## src/rtl/bram_dut_sequencer.sv

```systemverilog
// Purpose: sequences start/enable/settle/check runs on the cascaded-BRAM power-test array and gathers results.
// Latency: every output is a register of the next-state decode; one run spans 1+RUN_CYCLES+SETTLE_CYCLES+1 cycles.
// Backpressure: none; go is accepted only in IDLE, and abort (any non-IDLE state) returns to IDLE on the next edge.
//
// Ports:
//   clk, rst       clock and asynchronous active-high reset
//   go             start request, level-sampled in IDLE
//   abort          stop the sequence from any non-IDLE state
//   pass_i         per-instance pass flags, sampled only in CHECK
//   dut_start      one-cycle start pulse to the array
//   dut_enable     activity enable, high for 1+RUN_CYCLES cycles per run
//   busy           high in every state except IDLE
//   done           one-cycle pulse on normal completion
//   all_pass       last completed sequence saw no failures
//   fail_mask      sticky OR of ~pass_i over all CHECK samples
//   run_count      completed runs, saturating
module bram_dut_sequencer #(
  parameter int NUM           = 40,
  parameter int RUN_CYCLES    = 1024,
  parameter int SETTLE_CYCLES = 16,
  parameter int NUM_RUNS      = 4,
  parameter int CNT_W         = 16
) (
  input  logic             clk,
  input  logic             rst,
  input  logic             go,
  input  logic             abort,
  input  logic [NUM-1:0]   pass_i,
  output logic             dut_start,
  output logic             dut_enable,
  output logic             busy,
  output logic             done,
  output logic             all_pass,
  output logic [NUM-1:0]   fail_mask,
  output logic [CNT_W-1:0] run_count
);

  localparam int MAX_CYC = (RUN_CYCLES > SETTLE_CYCLES) ? RUN_CYCLES : SETTLE_CYCLES;
  localparam int TW      = $clog2(MAX_CYC) + 1;

  localparam logic [TW-1:0]    RUN_LOAD    = TW'(RUN_CYCLES - 1);
  localparam logic [TW-1:0]    SETTLE_LOAD = TW'(SETTLE_CYCLES - 1);
  localparam logic [CNT_W-1:0] CNT_MAX     = {CNT_W{1'b1}};
  localparam logic [CNT_W-1:0] RUNS_TGT    = CNT_W'(NUM_RUNS);

  typedef enum logic [2:0] {
    S_IDLE,
    S_START,
    S_RUN,
    S_SETTLE,
    S_CHECK,
    S_DONE
  } state_t;

  state_t           state, state_nxt;
  logic [TW-1:0]    timer, timer_nxt;
  logic [NUM-1:0]   fail_mask_nxt;
  logic [CNT_W-1:0] run_count_nxt;
  logic             all_pass_nxt;

  always_comb begin
    state_nxt     = state;
    timer_nxt     = timer;
    fail_mask_nxt = fail_mask;
    run_count_nxt = run_count;
    all_pass_nxt  = all_pass;

    // abort wins over every other transition; results collected so far are kept
    if (state != S_IDLE && abort) begin
      state_nxt    = S_IDLE;
      all_pass_nxt = 1'b0;
    end else begin
      case (state)
        S_IDLE: begin
          if (go) begin
            fail_mask_nxt = '0;
            run_count_nxt = '0;
            all_pass_nxt  = 1'b0;
            state_nxt     = S_START;
          end
        end
        S_START: begin
          timer_nxt = RUN_LOAD;
          state_nxt = S_RUN;
        end
        S_RUN: begin
          if (timer == '0) begin
            timer_nxt = SETTLE_LOAD;
            state_nxt = S_SETTLE;
          end else begin
            timer_nxt = timer - 1'b1;
          end
        end
        S_SETTLE: begin
          if (timer == '0) begin
            state_nxt = S_CHECK;
          end else begin
            timer_nxt = timer - 1'b1;
          end
        end
        S_CHECK: begin
          fail_mask_nxt = fail_mask | ~pass_i;
          if (run_count != CNT_MAX) begin
            run_count_nxt = run_count + 1'b1;
          end
          if (NUM_RUNS != 0 && run_count_nxt == RUNS_TGT) begin
            // verdict registered on entry to DONE so it is valid alongside the done pulse
            all_pass_nxt = (fail_mask_nxt == '0);
            state_nxt    = S_DONE;
          end else begin
            state_nxt = S_START;
          end
        end
        S_DONE: begin
          state_nxt = S_IDLE;
        end
        default: begin
          state_nxt = S_IDLE;
        end
      endcase
    end
  end

  always_ff @(posedge clk or posedge rst) begin
    if (rst) begin
      state      <= S_IDLE;
      timer      <= '0;
      fail_mask  <= '0;
      run_count  <= '0;
      all_pass   <= 1'b0;
      dut_start  <= 1'b0;
      dut_enable <= 1'b0;
      busy       <= 1'b0;
      done       <= 1'b0;
    end else begin
      state      <= state_nxt;
      timer      <= timer_nxt;
      fail_mask  <= fail_mask_nxt;
      run_count  <= run_count_nxt;
      all_pass   <= all_pass_nxt;
      dut_start  <= (state_nxt == S_START);
      dut_enable <= (state_nxt == S_START) || (state_nxt == S_RUN);
      busy       <= (state_nxt != S_IDLE);
      done       <= (state_nxt == S_DONE);
    end
  end

endmodule

```

## config.mk

```make
export PLATFORM = asap7
export DESIGN_NAME = bram_dut_sequencer
export DESIGN_NICKNAME = d
export VERILOG_FILES = /design/src/rtl/bram_dut_sequencer.sv
export SDC_FILE = /design/constraint.sdc
export NUM_CORES = 1
export LEC_CHECK = 0
export ABC_CLOCK_PERIOD_IN_PS = 1250
export BUFFER_PORTS_ARGS = -buffer_cell BUFx2_ASAP7_75t_R
export CORE_UTILIZATION = 45
export CORNER = WC
export CTS_CLUSTER_SIZE = 14
export DETAILED_ROUTE_END_ITERATION = 7
export GPL_TIMING_DRIVEN = 0
export PLACE_DENSITY_LB_ADDON = 0.08
export SETUP_SLACK_MARGIN = 15.0
export SYNTH_ARGS = -nofsm -noshare
export SYNTH_HDL_FRONTEND = slang
export SYNTH_SLANG_ARGS = --single-unit
```

## constraint.sdc

```tcl
# times in ps, capacitances in fF
create_clock -name clk -period 1250 [get_ports clk]
set_clock_uncertainty 5 [all_clocks]
set_input_delay 187.5 -clock clk [delete_from_list [all_inputs] [get_ports clk]]
set_output_delay 187.5 -clock clk [all_outputs]
set_load 10 [all_outputs]
```

==> results of run 1 <==
[through the flow]
step           total power, mW  hold slack [ps]  setup slack, ps  cell area, um^2
6_report               0.09346            78.53            690.2            76.09
5_1_grt                0.09718            81.41            667.5            76.09
4_1_cts                0.09422            78.29            689.9            76.09
3_5_place_dp           0.05814            78.54            693.4            74.42
3_3_place_gp           0.05742            78.87            578.5            73.63
2_1_floorplan          0.05290            74.60            713.0            63.60
[final cells by class]
type | count | area [um^2] | area share
plain buffers | 30 | 2.493 | 0.03276
clock buffers | 14 | 1.589 | 0.02089
clock inverters | 1 | 0.08748 | 0.001150
inverters | 73 | 3.222 | 0.04235
multi-input cells | 258 | 26.20 | 0.3443
flip-flops and latches | 75 | 28.43 | 0.3736
well taps | 84 | 2.449 | 0.03219
tie cells | 75 | 3.281 | 0.04311
repair buffers | 107 | 8.340 | 0.1096
[worst max-delay path by stage]
stage | end | startpoint | cells past startpoint
after floorplan | all_pass | rst | 1
after global placement | run_count[9] | rst | 2
after detailed placement | timer[5] | timer[0] | 8
after CTS | timer[7] | timer[0] | 8
after global routing | timer[8] | timer[2] | 8
final | timer[7] | timer[0] | 8
[per-layer routing]
layer	wire, um	part of all wire	vias to the layer above
M1	-	-	1776
M3	651	0.48	291
M6	0	0	0
M4	130	0.097	71
M7	0	0	-
M5	68	0.051	0
M2	494	0.37	2559
[layout by cell type, fill, tap and decap left out, types with 5 or more instances in the layout]
master and instances:
BUFx2 131, DFFASRHQNx1 75, TIEHIx1 75, INVx1 72, NOR2x1 57, OA21x2 55, AO21x1 26, AND4x1 17
AND5x1 13, OR3x1 11, NAND2x1 9, OAI22x1 9, BUFx4 9, AND3x1 8, OR4x1 8, AOI21x1 8
OAI21x1 6, OR2x2 6, AO32x1 5, OA211x2 5
[worst max-delay path, delay by kind of cell (launching register included)]
family | cells | cell delay [ps]
AOI/OAI and AO/OA | 2 | 58
buffers and inverters | 2 | 115
DFF | 1 | 117
and+or+nand+nor | 4 | 231
[where the power goes]
part           switching (mW)  internal [mW]
Combinational          0.0120        0.00696
Sequential            0.00172         0.0356
Clock                  0.0183         0.0179
Total                  0.0320         0.0605
[logic make-up (layout without fill, tap and decap cells)]
kind of cell	after synthesis	after routing	share of synthesized area
buf+inv	103	225	0.09420
other cells	1	75	0.0007246
xor+xnor	3	3	0.008213
compound gates	116	116	0.2034
simple gates	139	139	0.2225
flops	75	75	0.4710
[sequential cells by signal (all words and copies together) (netlist names)]
| register | flops |
|---|---|
| dut_start | 1 |
| busy | 1 |
| state | 3 |
| done | 1 |
| dut_enable | 1 |
| run_count | 16 |
| all_pass | 1 |
| timer | 11 |
| fail_mask | 40 |
==> results.yml, run 1 <==
setup_path:
  worstSetupPathType: "flip-flop to flip-flop"
  reg2reg_to: "timer[7]"
  crit_chain: "AND5x1, AND4x1, NAND3x1, NAND2x1, INVx1, BUFx2, AO21x1, OAI21x1"
  worstSetupEndpointType: "flip-flop"
  rr_startpoint: "timer[0]"
  slowest_delay_ps: 117
  critical_path.slowest_cell: "DFFASRHQNx1"
  r2r_slack_ps: 690
  critPathArrivalTime_ps: 614
  worstSetupStartpointType: "flip-flop"
  critPathRequiredTime_ps: 1304
  ff2ff_path_depth: 8
  crit_path_max_fanout: 10
synth:
  synth_seq_area_share: 0.4710
  synth.cell_area_um2: 60.36
  synth_area_leaders: "DFFASRHQNx1, OA21x2, NOR2x1"
  syn_area_per_cell_um2: 0.1381
  yosys_register_bits: 75
  async_reset_ff_frac: 1.000
  ys.flop_type: "DFFASRHQNx1"
  synthDistinctLibCells: 30
  synth_area_leader_cell: "DFFASRHQNx1"
  netlist_instances: 437
  synth_top_area_frac: 0.4710
  synth.most_common_cell: "DFFASRHQNx1"
  yosysWarnings: 1
  yosys-top-cells-count: "DFFASRHQNx1, INVx1, NOR2x1"
status:
  status: "completed"
clocking:
  postCtsSetupBuffers: 0
  path_clk_slew_ps: 33
  cts-hold-fix-buffers: 0
  cts_tree: "done"
  clk_latency_ps: 92
  root_buffer: "BUFx4"
  clock_sinks: 75
  cts-htree-levels: 3
  cts.path.max_buffers: 2
  cts_buffers: 9
  ctsResizeCount: 0
drt:
  drtPass1Iterations: 3
  wire_per_inst_um: 1.876
  ant_nets: 0
  finalWirelength_mm: 1.345
  drt_iter0_drc: 109
  via_per_inst: 6.551
  dr_total_vias: 4697
  drc: 0
global_route:
  grtUsagem3: 0.1812
  overflow: 0
  grt.total_usage: 0.09237
  grt_util_m4: 0.02593
  m2_usage: 0.2068
  first_global_vias: 4474
  busiest_layer: "M2"
  grt_max_degree: 23
  grt_first_pass_wirelength_mm: 2.148
floorplan:
  num_rows: 42
  core_region_area_um2: 130.4
  start_util: 0.4628
  dieArea_um2: 184.4
  die_h_um: 13.58
  io_pins: 105
  die_x_um: 13.58
sta:
  hold_violations: 0
  drv_slew: 0
  max_freq_mhz: 1787
  finalCritPeriodShare: 0.4478
  slew_headroom: 0.6466
  post-route-min-period_ps: 559.8
  worst_pin_slew_ps: 113.1
  setup_violations: 0
  setup_tns_ps: 0
  rsz0062_at_grt: "no"
hold_path:
  worstHoldEndpoint: "timer[4]"
  min_path_cells: 1
  holdCritPathClass: "flip-flop to flip-flop"
  hold_start: "timer[4]"
placement:
  gp_congestion: 0.5270
  dpl.cell_count: 702
  hpwlAfterDp_mm: 1.048
  port_buffers: 104
power:
  p_leak_nw: 918.2
  powerDensity_nw_per_um2: 1228
  peakVddDrop_uv: 580.9
final_layout:
  stdcell_count: 717
  fillers: 763
  drive_gt1_frac: 0.3586
  syn_to_final_growth_pct: 26.06
  nets: 673
  final_util: 0.5834
  antennaDiodeCount: 0
job:
  drv_cap: 0
Note: power is estimated with default switching activity, not from simulation.
==> run 2, diff against run 1 <==
--- a/config.mk
+++ b/config.mk
@@ -5,7 +5,8 @@
 export SDC_FILE = /design/constraint.sdc
 export NUM_CORES = 1
 export LEC_CHECK = 0
-export ABC_CLOCK_PERIOD_IN_PS = 1250
+export ABC_AREA = 1
+export ABC_CLOCK_PERIOD_IN_PS = 470
 export BUFFER_PORTS_ARGS = -buffer_cell BUFx2_ASAP7_75t_R
 export CORE_UTILIZATION = 45
 export CORNER = WC
==> constraint.sdc (replaced) <==
# times in ps, capacitances in fF
create_clock -name clk -period 470 [get_ports clk]
set_clock_uncertainty 5 [all_clocks]
set_input_delay 70.5 -clock clk [delete_from_list [all_inputs] [get_ports clk]]
set_output_delay 70.5 -clock clk [all_outputs]
set_load 10 [all_outputs]
==> run 2 against run 1 <==
The flow now finishes with violations (negative setup slack). Core utilization increased by 2.3 points. Critical path depth is 4 higher. Design area grew 13%. Largest cell class is now multi-input combinational cells.
==> results.yml, run 2 <==
synth:
  yosys-top-cells-count: "INVx1, DFFASRHQNx1, NAND2x1"
  synthDistinctLibCells: 28
  synth_compound_area_frac: 0.1971
  netlist_instances: 496
  synthXorXnorAreaFrac: 0.01228
  synth_seq_area_share: 0.4354
  yosysWarnings: 1
  synth_area_leaders: "DFFASRHQNx1, NAND2x1, AO32x1"
  syn_area_per_cell_um2: 0.1317
  synth_comb_area_leader: "simple AND/OR/NAND/NOR gates"
  yosys_register_bits: 75
  synth_area_leader_cell: "DFFASRHQNx1"
  yosys.area_share.simple: 0.2288
  synth.cell_area_um2: 65.30
  synth.most_common_cell: "INVx1"
  synth_top_area_frac: 0.4354
  ys.flop_type: "DFFASRHQNx1"
  async_reset_ff_frac: 1.000
  synthAdderAreaFrac: 0
floorplan:
  die_h_um: 14.05
  die_x_um: 14.05
  core_region_area_um2: 142.4
  num_rows: 44
  io_pins: 105
  dieArea_um2: 197.3
  start_util: 0.4585
power:
  power.internal_uw: 193.6
  peakVddDrop_uv: 1581
  clkPwrFrac: 0.305
  p_leak_nw: 1027
  seq_power_share: 0.339
  pwr-share-comb: 0.356
  p_sw_frac: 0.3876
  powerDensity_nw_per_um2: 3682
  p_switching_uw: 123.2
sta:
  finalCritPeriodShare: 1.058
  rsz0062_at_grt: "yes"
  layout_setup_ws_ps: -27.34
  hold_violations: 0
  worst_pin_slew_ps: 98.68
  max_freq_mhz: 2011
  hold_ws_ps: 6.510
  drv_slew: 0
  slew_headroom: 0.6916
  setup_violations: 6
  post-route-min-period_ps: 497.3
clocking:
  cts.path.max_buffers: 2
  clock_sinks: 75
  cts_buffers: 9
  cts-htree-levels: 3
  cts_tree: "done"
  clk_latency_ps: 92
  root_buffer: "BUFx4"
  path_clk_slew_ps: 33
global_route:
  grt_first_pass_wirelength_mm: 2.288
  grt.total_usage: 0.09067
  first_global_vias: 4994
  grtUsagem3: 0.1732
  overflow: 0
  busiest_layer: "M2"
  grt_util_m4: 0.02954
  m2_usage: 0.2070
  grt_max_degree: 35
setup_path:
  critPathArrivalTime_ps: 554
  worstSetupEndpointType: "flip-flop"
  endpoint: "busy"
  ff2ff_path_depth: 12
  startpoint: "run_count[1]"
  worstSetupPathType: "flip-flop to flip-flop"
  worstSetupStartpointType: "flip-flop"
  rr_startpoint: "run_count[1]"
  r2r_slack_ps: -27
  reg2reg_to: "busy"
  crit_path_max_fanout: 4
  critPathRequiredTime_ps: 527
placement:
  gp_congestion: 0.5493
  dpl_worst_slack_ps: -105.9
  hpwlAfterDp_mm: 1.061
  dpl.cell_count: 764
  port_buffers: 104
final_layout:
  nets: 790
  final_common_cell: "BUFx2"
  reg_top3: "fail_mask: 40 flops, run_count: 16 flops, timer: 11 flops"
  final_cell_mix: "BUFx2, INVx1, DFFASRHQNx1, TIEHIx1, NAND2x1"
  top_register: "fail_mask"
  syn_to_final_growth_pct: 32.17
  antennaDiodeCount: 0
  largest_register_ff_count: 40
  drive_gt1_frac: 0.3712
  fillers: 805
  stdcell_count: 837
drt:
  wire_per_inst_um: 1.694
  via_per_inst: 6.262
  drt_iter0_drc: 100
  route.m4.wl_um: 148
  finalWirelength_mm: 1.418
  dr_total_vias: 5241
  drc: 0
  drtPass1Iterations: 4
  m3_length_um: 668
  ant_nets: 0
  drt-m2-wl_um: 530
hold_path:
  holdCritPathClass: "primary input to asynchronous set/reset pin"
job:
  drv_cap: 0
status:
  failed_checks: "negative setup slack"
  status: "complete, but fails checks"
[run 2: cell count changes in the layout (fill, tap and decap cells not counted), sizes merged, moves of 17 or more]
cell / delta
OA21: -51
BUF: +80
NAND2: +58
AND4: -17
INV: +24
AO32: +34
[run 2: worst min path at each step]
| stage | to | slack [ps] | depth (start not counted) |
|---|---|---|---|
| floorplan | timer[5] | 82 | 1 |
| global placement | timer[2] | 86 | 1 |
| detailed placement | run_count[13] | 82 | 2 |
| CTS | run_count[10] | 5 | 3 |
| global route | run_count[10] | 1 | 3 |
| finish | run_count[13] | 7 | 3 |
[run 2: per-layer routing]
layer	part of all wire	vias to the layer above
M4	0.10	69
M3	0.47	317
M6	0	0
M7	0	-
M2	0.37	2837
M1	-	2018
M5	0.049	0
[run 2: power by group through the flow]
stage / logic, mW / registers [mW] / clock network, mW
finish: 0.113 / 0.108 / 0.0970
global route: 0.119 / 0.108 / 0.104
CTS: 0.109 / 0.108 / 0.0990
detailed placement: 0.0902 / 0.115 / 0
global placement: 0.0883 / 0.114 / 0
floorplan: 0.0716 / 0.114 / 0
[run 2: logic make-up after synthesis]
kind of cell | count (synthesis)
compound gates | 111
xor+xnor | 5
buf+inv | 150
other cells | 1
flops | 75
simple gates | 154
[run 2: area by class of cell]
cell class              instances  area (um^2)  share of cell area
plain buffers                  53        3.878             0.04493
clock buffers                  13        1.575             0.01824
clock inverters                 1      0.07290           0.0008446
inverters                      97        4.403             0.05101
multi-input cells             270        28.97              0.3356
flip-flops and latches         75        28.43              0.3294
well taps                      88        2.566             0.02973
tie cells                      75        3.281             0.03801
repair buffers                165        13.14              0.1522
[run 2: what timing repair did]
| item | CTS | global route |
|---|---|---|
| setup endpoints to repair | 26 | 25 |
| gates resized for setup | 9 | 7 |
| endpoints found under the hold margin | 9 | 0 |
| setup buffers | 47 | 11 |
| hold buffers | 1 | 0 |
| pin swaps | 20 | 21 |
[run 2: through the flow]
stage                     cell area, um^2  utilization  TNS (ps)  total power [mW]
after floorplan                     68.56            -    -471.0            0.1851
after global routing                86.31       0.6061    -232.7            0.3306
after CTS                           85.23       0.5985    -143.0            0.3158
after global placement              78.70       0.5526     -8236            0.2028
after detailed placement            79.39       0.5574     -1486            0.2048
final                               86.31       0.6061    -128.2            0.3178
[run 2: critical path: stages (launching register included)]
cell and delay [ps]:
DFFASRHQNx1 105, NOR2x2 35, NAND2x2 37, NOR2x1 30
NAND2x1 36, XOR2x2 55, NOR2x2 21, NAND2x1 18
NOR3x1 24, NAND2x1 24, NAND2x2 34, INVx2 21
OAI21x1 21
